<file path="src/rtl/cordic_byte_sequencer_pkg.sv">
// Shared types and sizing constants for the CORDIC byte sequencer.
// Frame layout: 4 operand bytes in, 6 result bytes out.
package cordic_seq_pkg;

  typedef enum logic [1:0] {
    LOAD,
    START,
    WAIT,
    SEND
  } state_t;

  localparam int IN_BYTES    = 4;
  localparam int OUT_BYTES   = 6;
  localparam int DEF_TIMEOUT = 255;
  localparam int IN_IDX_W    = $clog2(IN_BYTES);
  localparam int OUT_IDX_W   = $clog2(OUT_BYTES);

endpackage

</file>
<file path="src/rtl/cordic_byte_sequencer_if.sv">
// Byte-serial host port: operand bytes in, result bytes out,
// each direction under its own valid/ready pair.
interface cordic_byte_sequencer_if;

  logic [7:0] in_data;
  logic       in_valid;
  logic       in_ready;
  logic [7:0] out_data;
  logic       out_valid;
  logic       out_ready;

  modport master (
    output in_data,
    output in_valid,
    input  in_ready,
    input  out_data,
    input  out_valid,
    output out_ready
  );

  modport slave (
    input  in_data,
    input  in_valid,
    output in_ready,
    output out_data,
    output out_valid,
    input  out_ready
  );

endinterface

</file>
<file path="src/rtl/cordic_byte_sequencer.sv">
// Packs host bytes into X/Y, runs the CORDIC core under a
// watchdog, then streams magnitude and phase back bytewise.
module cordic_byte_sequencer
  import cordic_seq_pkg::*;
#(
  parameter int XW      = 16,
  parameter int PW      = 32,
  parameter int TIMEOUT = DEF_TIMEOUT
) (
  input  logic                   clk,
  input  logic                   rst,
  cordic_byte_sequencer_if.slave host,
  output logic                   core_start,
  output logic [XW-1:0]          core_x,
  output logic [XW-1:0]          core_y,
  input  logic                   core_done,
  input  logic [XW-1:0]          core_mag,
  input  logic [PW-1:0]          core_phase,
  output logic                   busy,
  output logic                   timeout_err
);

  localparam int NI    = 2 * XW / 8;
  localparam int NO    = (XW + PW) / 8;
  localparam int NMAX  = (NO > NI) ? NO : NI;
  localparam int IDX_W = $clog2(NMAX);
  localparam int WD_W  = $clog2(TIMEOUT + 1);
  localparam int RW    = XW + PW;

  state_t             state_q, state_d;
  logic [IDX_W-1:0]   idx_q, idx_d;
  logic [WD_W-1:0]    wd_q;
  logic [2*XW-1:0]    opr_q;
  logic [RW-1:0]      res_q, res_d;
  logic               in_ready_q;
  logic               out_valid_q;
  logic [7:0]         out_data_q;
  logic               core_start_q;
  logic               busy_q;
  logic               timeout_err_q;

  logic accept;
  logic got;
  logic expire;

  always_comb begin
    state_d = state_q;
    idx_d   = idx_q;
    accept  = 1'b0;
    got     = 1'b0;
    expire  = 1'b0;
    unique case (state_q)
      LOAD: begin
        if (host.in_valid && in_ready_q) begin
          accept = 1'b1;
          if (idx_q == IDX_W'(NI - 1)) begin
            idx_d   = '0;
            state_d = START;
          end else begin
            idx_d = idx_q + IDX_W'(1);
          end
        end
      end
      START: state_d = WAIT;
      WAIT: begin
        // done takes priority over a simultaneous watchdog expiry
        if (core_done) begin
          got     = 1'b1;
          idx_d   = '0;
          state_d = SEND;
        end else if (wd_q == WD_W'(TIMEOUT - 1)) begin
          expire  = 1'b1;
          idx_d   = '0;
          state_d = LOAD;
        end
      end
      SEND: begin
        if (out_valid_q && host.out_ready) begin
          if (idx_q == IDX_W'(NO - 1)) begin
            idx_d   = '0;
            state_d = LOAD;
          end else begin
            idx_d = idx_q + IDX_W'(1);
          end
        end
      end
      default: state_d = LOAD;
    endcase
  end

  assign res_d = got ? {core_phase, core_mag} : res_q;

  always_ff @(posedge clk) begin
    if (rst) begin
      state_q       <= LOAD;
      idx_q         <= '0;
      wd_q          <= '0;
      opr_q         <= '0;
      res_q         <= '0;
      in_ready_q    <= 1'b1;
      out_valid_q   <= 1'b0;
      out_data_q    <= '0;
      core_start_q  <= 1'b0;
      busy_q        <= 1'b0;
      timeout_err_q <= 1'b0;
    end else begin
      state_q <= state_d;
      idx_q   <= idx_d;
      res_q   <= res_d;
      wd_q    <= (state_q == WAIT) ? wd_q + WD_W'(1) : '0;
      if (accept) begin
        opr_q[int'(idx_q)*8 +: 8] <= host.in_data;
      end
      if (accept && idx_q == '0) begin
        timeout_err_q <= 1'b0;
      end else if (expire) begin
        timeout_err_q <= 1'b1;
      end
      // outputs follow the next state so they are flops, not decodes
      in_ready_q   <= (state_d == LOAD);
      out_valid_q  <= (state_d == SEND);
      core_start_q <= (state_d == START);
      busy_q       <= (state_d != LOAD);
      out_data_q   <= (state_d == SEND) ? res_d[int'(idx_d)*8 +: 8] : 8'h00;
    end
  end

  assign host.in_ready  = in_ready_q;
  assign host.out_valid = out_valid_q;
  assign host.out_data  = out_data_q;
  assign core_start     = core_start_q;
  assign core_x         = opr_q[XW-1:0];
  assign core_y         = opr_q[2*XW-1:XW];
  assign busy           = busy_q;
  assign timeout_err    = timeout_err_q;

endmodule

</file>
<file path="src/flat_wrapper.sv">
// flat-port wrapper written by rule: the top's interface ports become plain ports
module cordic_byte_sequencer_flat import cordic_seq_pkg::*;
#(
  parameter int XW      = 16,
  parameter int PW      = 32,
  parameter int TIMEOUT = DEF_TIMEOUT
)
  (clk, rst, core_start, core_x, core_y, core_done, core_mag, core_phase, busy, timeout_err, host_in_data, host_in_valid, host_in_ready, host_out_data, host_out_valid, host_out_ready);
  cordic_byte_sequencer_if host_i ();
  input  logic clk;
  input  logic rst;
  output logic core_start;
  output logic [XW-1:0] core_x;
  output logic [XW-1:0] core_y;
  input  logic core_done;
  input  logic [XW-1:0] core_mag;
  input  logic [PW-1:0] core_phase;
  output logic busy;
  output logic timeout_err;
  input wire logic [$bits(host_i.in_data)-1:0] host_in_data;
  input wire logic [$bits(host_i.in_valid)-1:0] host_in_valid;
  output wire logic [$bits(host_i.in_ready)-1:0] host_in_ready;
  output wire logic [$bits(host_i.out_data)-1:0] host_out_data;
  output wire logic [$bits(host_i.out_valid)-1:0] host_out_valid;
  input wire logic [$bits(host_i.out_ready)-1:0] host_out_ready;
  assign host_i.in_data = host_in_data;
  assign host_i.in_valid = host_in_valid;
  assign host_in_ready = host_i.in_ready;
  assign host_out_data = host_i.out_data;
  assign host_out_valid = host_i.out_valid;
  assign host_i.out_ready = host_out_ready;
  cordic_byte_sequencer #(.XW(XW), .PW(PW), .TIMEOUT(TIMEOUT)) u_core (.clk(clk), .rst(rst), .host(host_i), .core_start(core_start), .core_x(core_x), .core_y(core_y), .core_done(core_done), .core_mag(core_mag), .core_phase(core_phase), .busy(busy), .timeout_err(timeout_err));
endmodule
</file>
<file path="config.mk">
export PLATFORM = ihp-sg13g2
export DESIGN_NAME = cordic_byte_sequencer_flat
export DESIGN_NICKNAME = d
export VERILOG_FILES = /design/src/rtl/cordic_byte_sequencer_pkg.sv /design/src/rtl/cordic_byte_sequencer_if.sv /design/src/rtl/cordic_byte_sequencer.sv /design/src/flat_wrapper.sv
export SDC_FILE = /design/constraint.sdc
export NUM_CORES = 1
export LEC_CHECK = 0
export BUFFER_PORTS_ARGS = -buffer_cell sg13g2_buf_2
export CORE_ASPECT_RATIO = 0.5
export CORE_MARGIN = 17
export CORE_UTILIZATION = 36
export CTS_CLUSTER_DIAMETER = 100
export CTS_CLUSTER_SIZE = 7
export DETAILED_ROUTE_END_ITERATION = 6
export GPL_TIMING_DRIVEN = 0
export PLACE_DENSITY = 0.54
export SLEW_MARGIN = 20
export SYNTH_ARGS = -nofsm -noshare
export SYNTH_HDL_FRONTEND = slang
export SYNTH_SLANG_ARGS = --single-unit
export TNS_END_PERCENT = 5
</file>
<file path="constraint.sdc">
create_clock -name clk -period 2.8 [get_ports clk]
set_input_delay 0.56 -clock clk [delete_from_list [all_inputs] [get_ports clk]]
set_output_delay 0.56 -clock clk [all_outputs]
set_load 0.005 [all_outputs]
</file>
==> summary.txt <==
Status
  • Outcome: complete, but fails checks
  • Failing checks: max-fanout violations

Timing
  • Final setup violation count: 0
  • Final Max Slew Viols: 0
  • Fmax: 466.4 MHz
  • Slew Limit Headroom: 87.28%
  • Setup TNS: 0 ns
  • Hold_ws: 0.2961 ns
  • Hold Fails Final Rpt: 0
  • Fin crit share: 76.58%
  • Max-fanout violation count: 1
  • Final clock skew: 0.005483 ns
  • Worst-Margin Slew: 0.3189 ns
  • RSZ-0062 raised after global routing: false
  • Min Clock Period, post-route: 2.144 ns

Cells and area
  • Number of diodes: 0
  • Area occupied by multi-input gates: 3651 µm²
  • Share of layout cells above drive strength 1: 20.81%
  • Area Overhead vs Synth: 28.73%
  • Commonest non-fill, non-tap cell in the layout: nand2_1
  • Final net count: 850
  • Reg area: 5193 µm²
  • Commonest non-fill, non-tap cells in the layout: 137 x nand2_1, 106 x buf_2, 106 x dfrbpq_1, 106 x tiehi, 76 x a21oi_1
  • Layout Cells excl Fill: 793
  • Filler Cells Inserted: 1484

Setup path
  • R2r endpoint: u_core.host.out_data[3]
  • Reg-to-Reg Start: u_core.state_q[0]
  • Worst reg2reg path depth: 13
  • Slowest stage delay, CP: 0.23 ns
  • Crit. path cell count: 13
  • CP arrival: 2.28 ns
  • Internal reg-to-reg setup slack: 0.66 ns
  • CP bufs+invs: 6
  • WS Path Type: reg2reg
  • Worst path required time: 2.93 ns
  • CP Capture Point: u_core.host.out_data[3]
  • CP startpoint kind: flop
  • Launch point of the worst path: u_core.state_q[0]
  • CP max stage cell: mux2_2
  • Critical path, cell by cell: buf_2 > buf_1 > nor2b_1 > buf_8 > nor2b_1 > a22oi_1 > a21oi_1 > buf_2 > buf_8 > buf_1 > mux2_2 > o21ai_1 > nand4_1
  • Critical path's top delay family: buffers and inverters
  • Crit-path max FO: 8
  • Crit path capture type: flop

Global routing
  • Pin count of the biggest net entering global routing: 17
  • Vias in the first global route: 4607
  • GR Util All Layers: 7.039%
  • First-pass GRT wire length: 31.23 mm
  • Initial antenna violation count: 0
  • Final global-route overflow total: 0

Clocking
  • CTS buffer count: 17
  • Clock Latency Late Sink: 0.30 ns
  • CTS clk-pin slew, worst paths: 0.03 ns
  • Post-CTS setup buffers: 0
  • CTS H-tree lvls: 4
  • Clk sinks: 106
  • CTS tree: done
  • Root buf cell: buf_8
  • Cts repair resizes: 0
  • Hold_buf cts: 0
  • Clock buffer depth: 2

Power
  • Pleak: 864.2 nW
  • PD cells: 298.5 nW/µm²
  • Maximum vdd drop: 0.01407 V

Min path
  • Worst hold-check path type: reg2reg

Placed design
  • Dpl hpwl: 15.98 mm
  • DP Cell Count: 770
  • Placer Congestion: 0.5004
  • PortBufs: 103

Route
  • Vias per Instance: 5.174
  • Drt wl/cell: 25.07 µm
  • Initial DRT Pass Iterations: 4
  • Routed wire length: 19.88 mm
  • Vias: 4103
  • ANT nets after route: 0
  • DRC errors left: 0
  • Detailed Route Iter0 Violations: 126

Floorplanning
  • Num tapcells: 0
  • Die W: 261.7 µm
  • Die area: 38700 µm²
  • IO Pins: 106
  • Site Rows: 29
  • Core box area: 24890 µm²
  • Initial core utilization: 37.51%
  • Die Ht: 147.9 µm

Logic synthesis
  • Synth warn: 1
  • Flops & latches, synth: 106
  • Largest cells by area after synthesis: dfrbpq_1 56%, nand2_1 11%, a21oi_1 7.4%
  • Synth Area per Inst: 17.48 µm²
  • Share of the synthesized area in the top cell type: 55.63%
  • Post-synth cell types: 33
  • Top cell type by total area after synthesis: dfrbpq_1
  • Sequential share of the synthesized area: 55.63%
  • Syn Inst Count: 534
  • Synthesized cell area: 9335 µm²

Flow run
  • Max_cap viols: 0
[sequential cells by signal, indices dropped and copies added (netlist names)]
| signal | count |
|---|---|
| u_core.timeout_err | 1 |
| u_core.wd_q | 8 |
| u_core.idx_q | 3 |
| u_core.state_q | 2 |
| u_core.opr_q | 32 |
| u_core.core_start | 1 |
| u_core.busy | 1 |
| u_core.host.out_valid | 1 |
| u_core.res_q | 48 |
| u_core.host.out_data | 8 |
| u_core.host.in_ready | 1 |
[metal layers]
metal / up-vias / wire length [µm] / track usage [%]
Metal5: - / 0 / 0
Metal4: 0 / 191 / 0.1032
Metal3: 29 / 8380 / 11.04
Metal2: 1807 / 11310 / 17.84
Metal1: 2267 / - / -
[worst min-delay path by stage]
| stage | startpoint | endpoint | slack (ns) | cells after the start |
|---|---|---|---|---|
| after CTS | u_core.res_q[3] | u_core.res_q[3] | 0.30 | 2 |
| after global routing | u_core.opr_q[24] | u_core.opr_q[24] | 0.31 | 2 |
| after floorplan | u_core.res_q[16] | u_core.res_q[16] | 0.28 | 2 |
| after global placement | u_core.opr_q[30] | u_core.opr_q[30] | 0.29 | 2 |
| final | u_core.res_q[2] | u_core.res_q[2] | 0.30 | 2 |
| after detailed placement | u_core.res_q[3] | u_core.res_q[3] | 0.29 | 2 |
[report_power, final]
| part | internal (mW) | total, mW | switching, mW |
|---|---|---|---|
| Combinational | 0.0909 | 0.187 | 0.0961 |
| Sequential | 2.08 | 2.08 | 0.00732 |
| Clock | 0.861 | 1.32 | 0.454 |
| Total | 3.03 | 3.59 | 0.557 |
[worst min-delay path: stages (launching register included)]
cell,delay [ns]
dfrbpq_1,0.18
nand2_1,0.03
a21oi_1,0.05
[metrics by stage]
| stage | utilization (%) | area, µm² | power [mW] | setup slack, ns |
|---|---|---|---|---|
| CTS | 48.28 | 12020 | 3.619 | 0.6270 |
| floorplan | - | 10100 | 2.212 | 1.145 |
| global route | 48.28 | 12020 | 3.698 | 0.4307 |
| global placement | 44.32 | 11030 | 2.284 | 0.7576 |
| detailed placement | 45.14 | 11230 | 2.292 | 0.4884 |
| finish | 48.28 | 12020 | 3.587 | 0.6558 |
[cells by family (layout without fill, tap and decap cells)]
family	after synthesis	after routing	synth area share [%]
and+or+nand+nor	238	238	21.15
DFF	106	106	55.63
AOI/OAI and AO/OA	101	101	10.01
buffers and inverters	48	202	5.190
muxes	33	33	6.861
xor gates and xnor gates	7	7	1.088
other	1	106	0.07775
[Yosys cell counts]
| master | number |
|---|---|
| nand2_1 | 137 |
| dfrbpq_1 | 106 |
| a21oi_1 | 76 |
| nand2b_1 | 31 |
| buf_1 | 27 |
| mux2_2 | 23 |
| o21ai_1 | 20 |
| and2_1 | 17 |
| nor2_1 | 15 |
| nand4_1 | 12 |
| mux2_1 | 10 |
| buf_4 | 6 |
| buf_8 | 6 |
| inv_1 | 6 |
| nand3_1 | 5 |
| nor3_1 | 5 |
| xor2_1 | 4 |
| a21o_1 | 3 |
| and3_1 | 3 |
| buf_2 | 3 |
| nor2b_1 | 3 |
| xnor2_1 | 3 |
| nor2b_2 | 2 |
| nor4_2 | 2 |
| a221oi_1 | 1 |
| a22oi_1 | 1 |
| and3_2 | 1 |
| and4_1 | 1 |
| nand2b_2 | 1 |
| nor4_1 | 1 |
| or3_1 | 1 |
| or3_2 | 1 |
| tiehi | 1 |
[layout make-up]
type	instances	share of cell area [%]
clock buffer	17	6.236
clock inverter	6	0.2718
multi-input combinational	379	30.38
timing repair buffer	131	9.467
sequential	106	43.21
inverter	6	0.2718
buffer	42	3.760
tie	106	6.402
No activity file was read; power rests on OpenSTA's default activity.
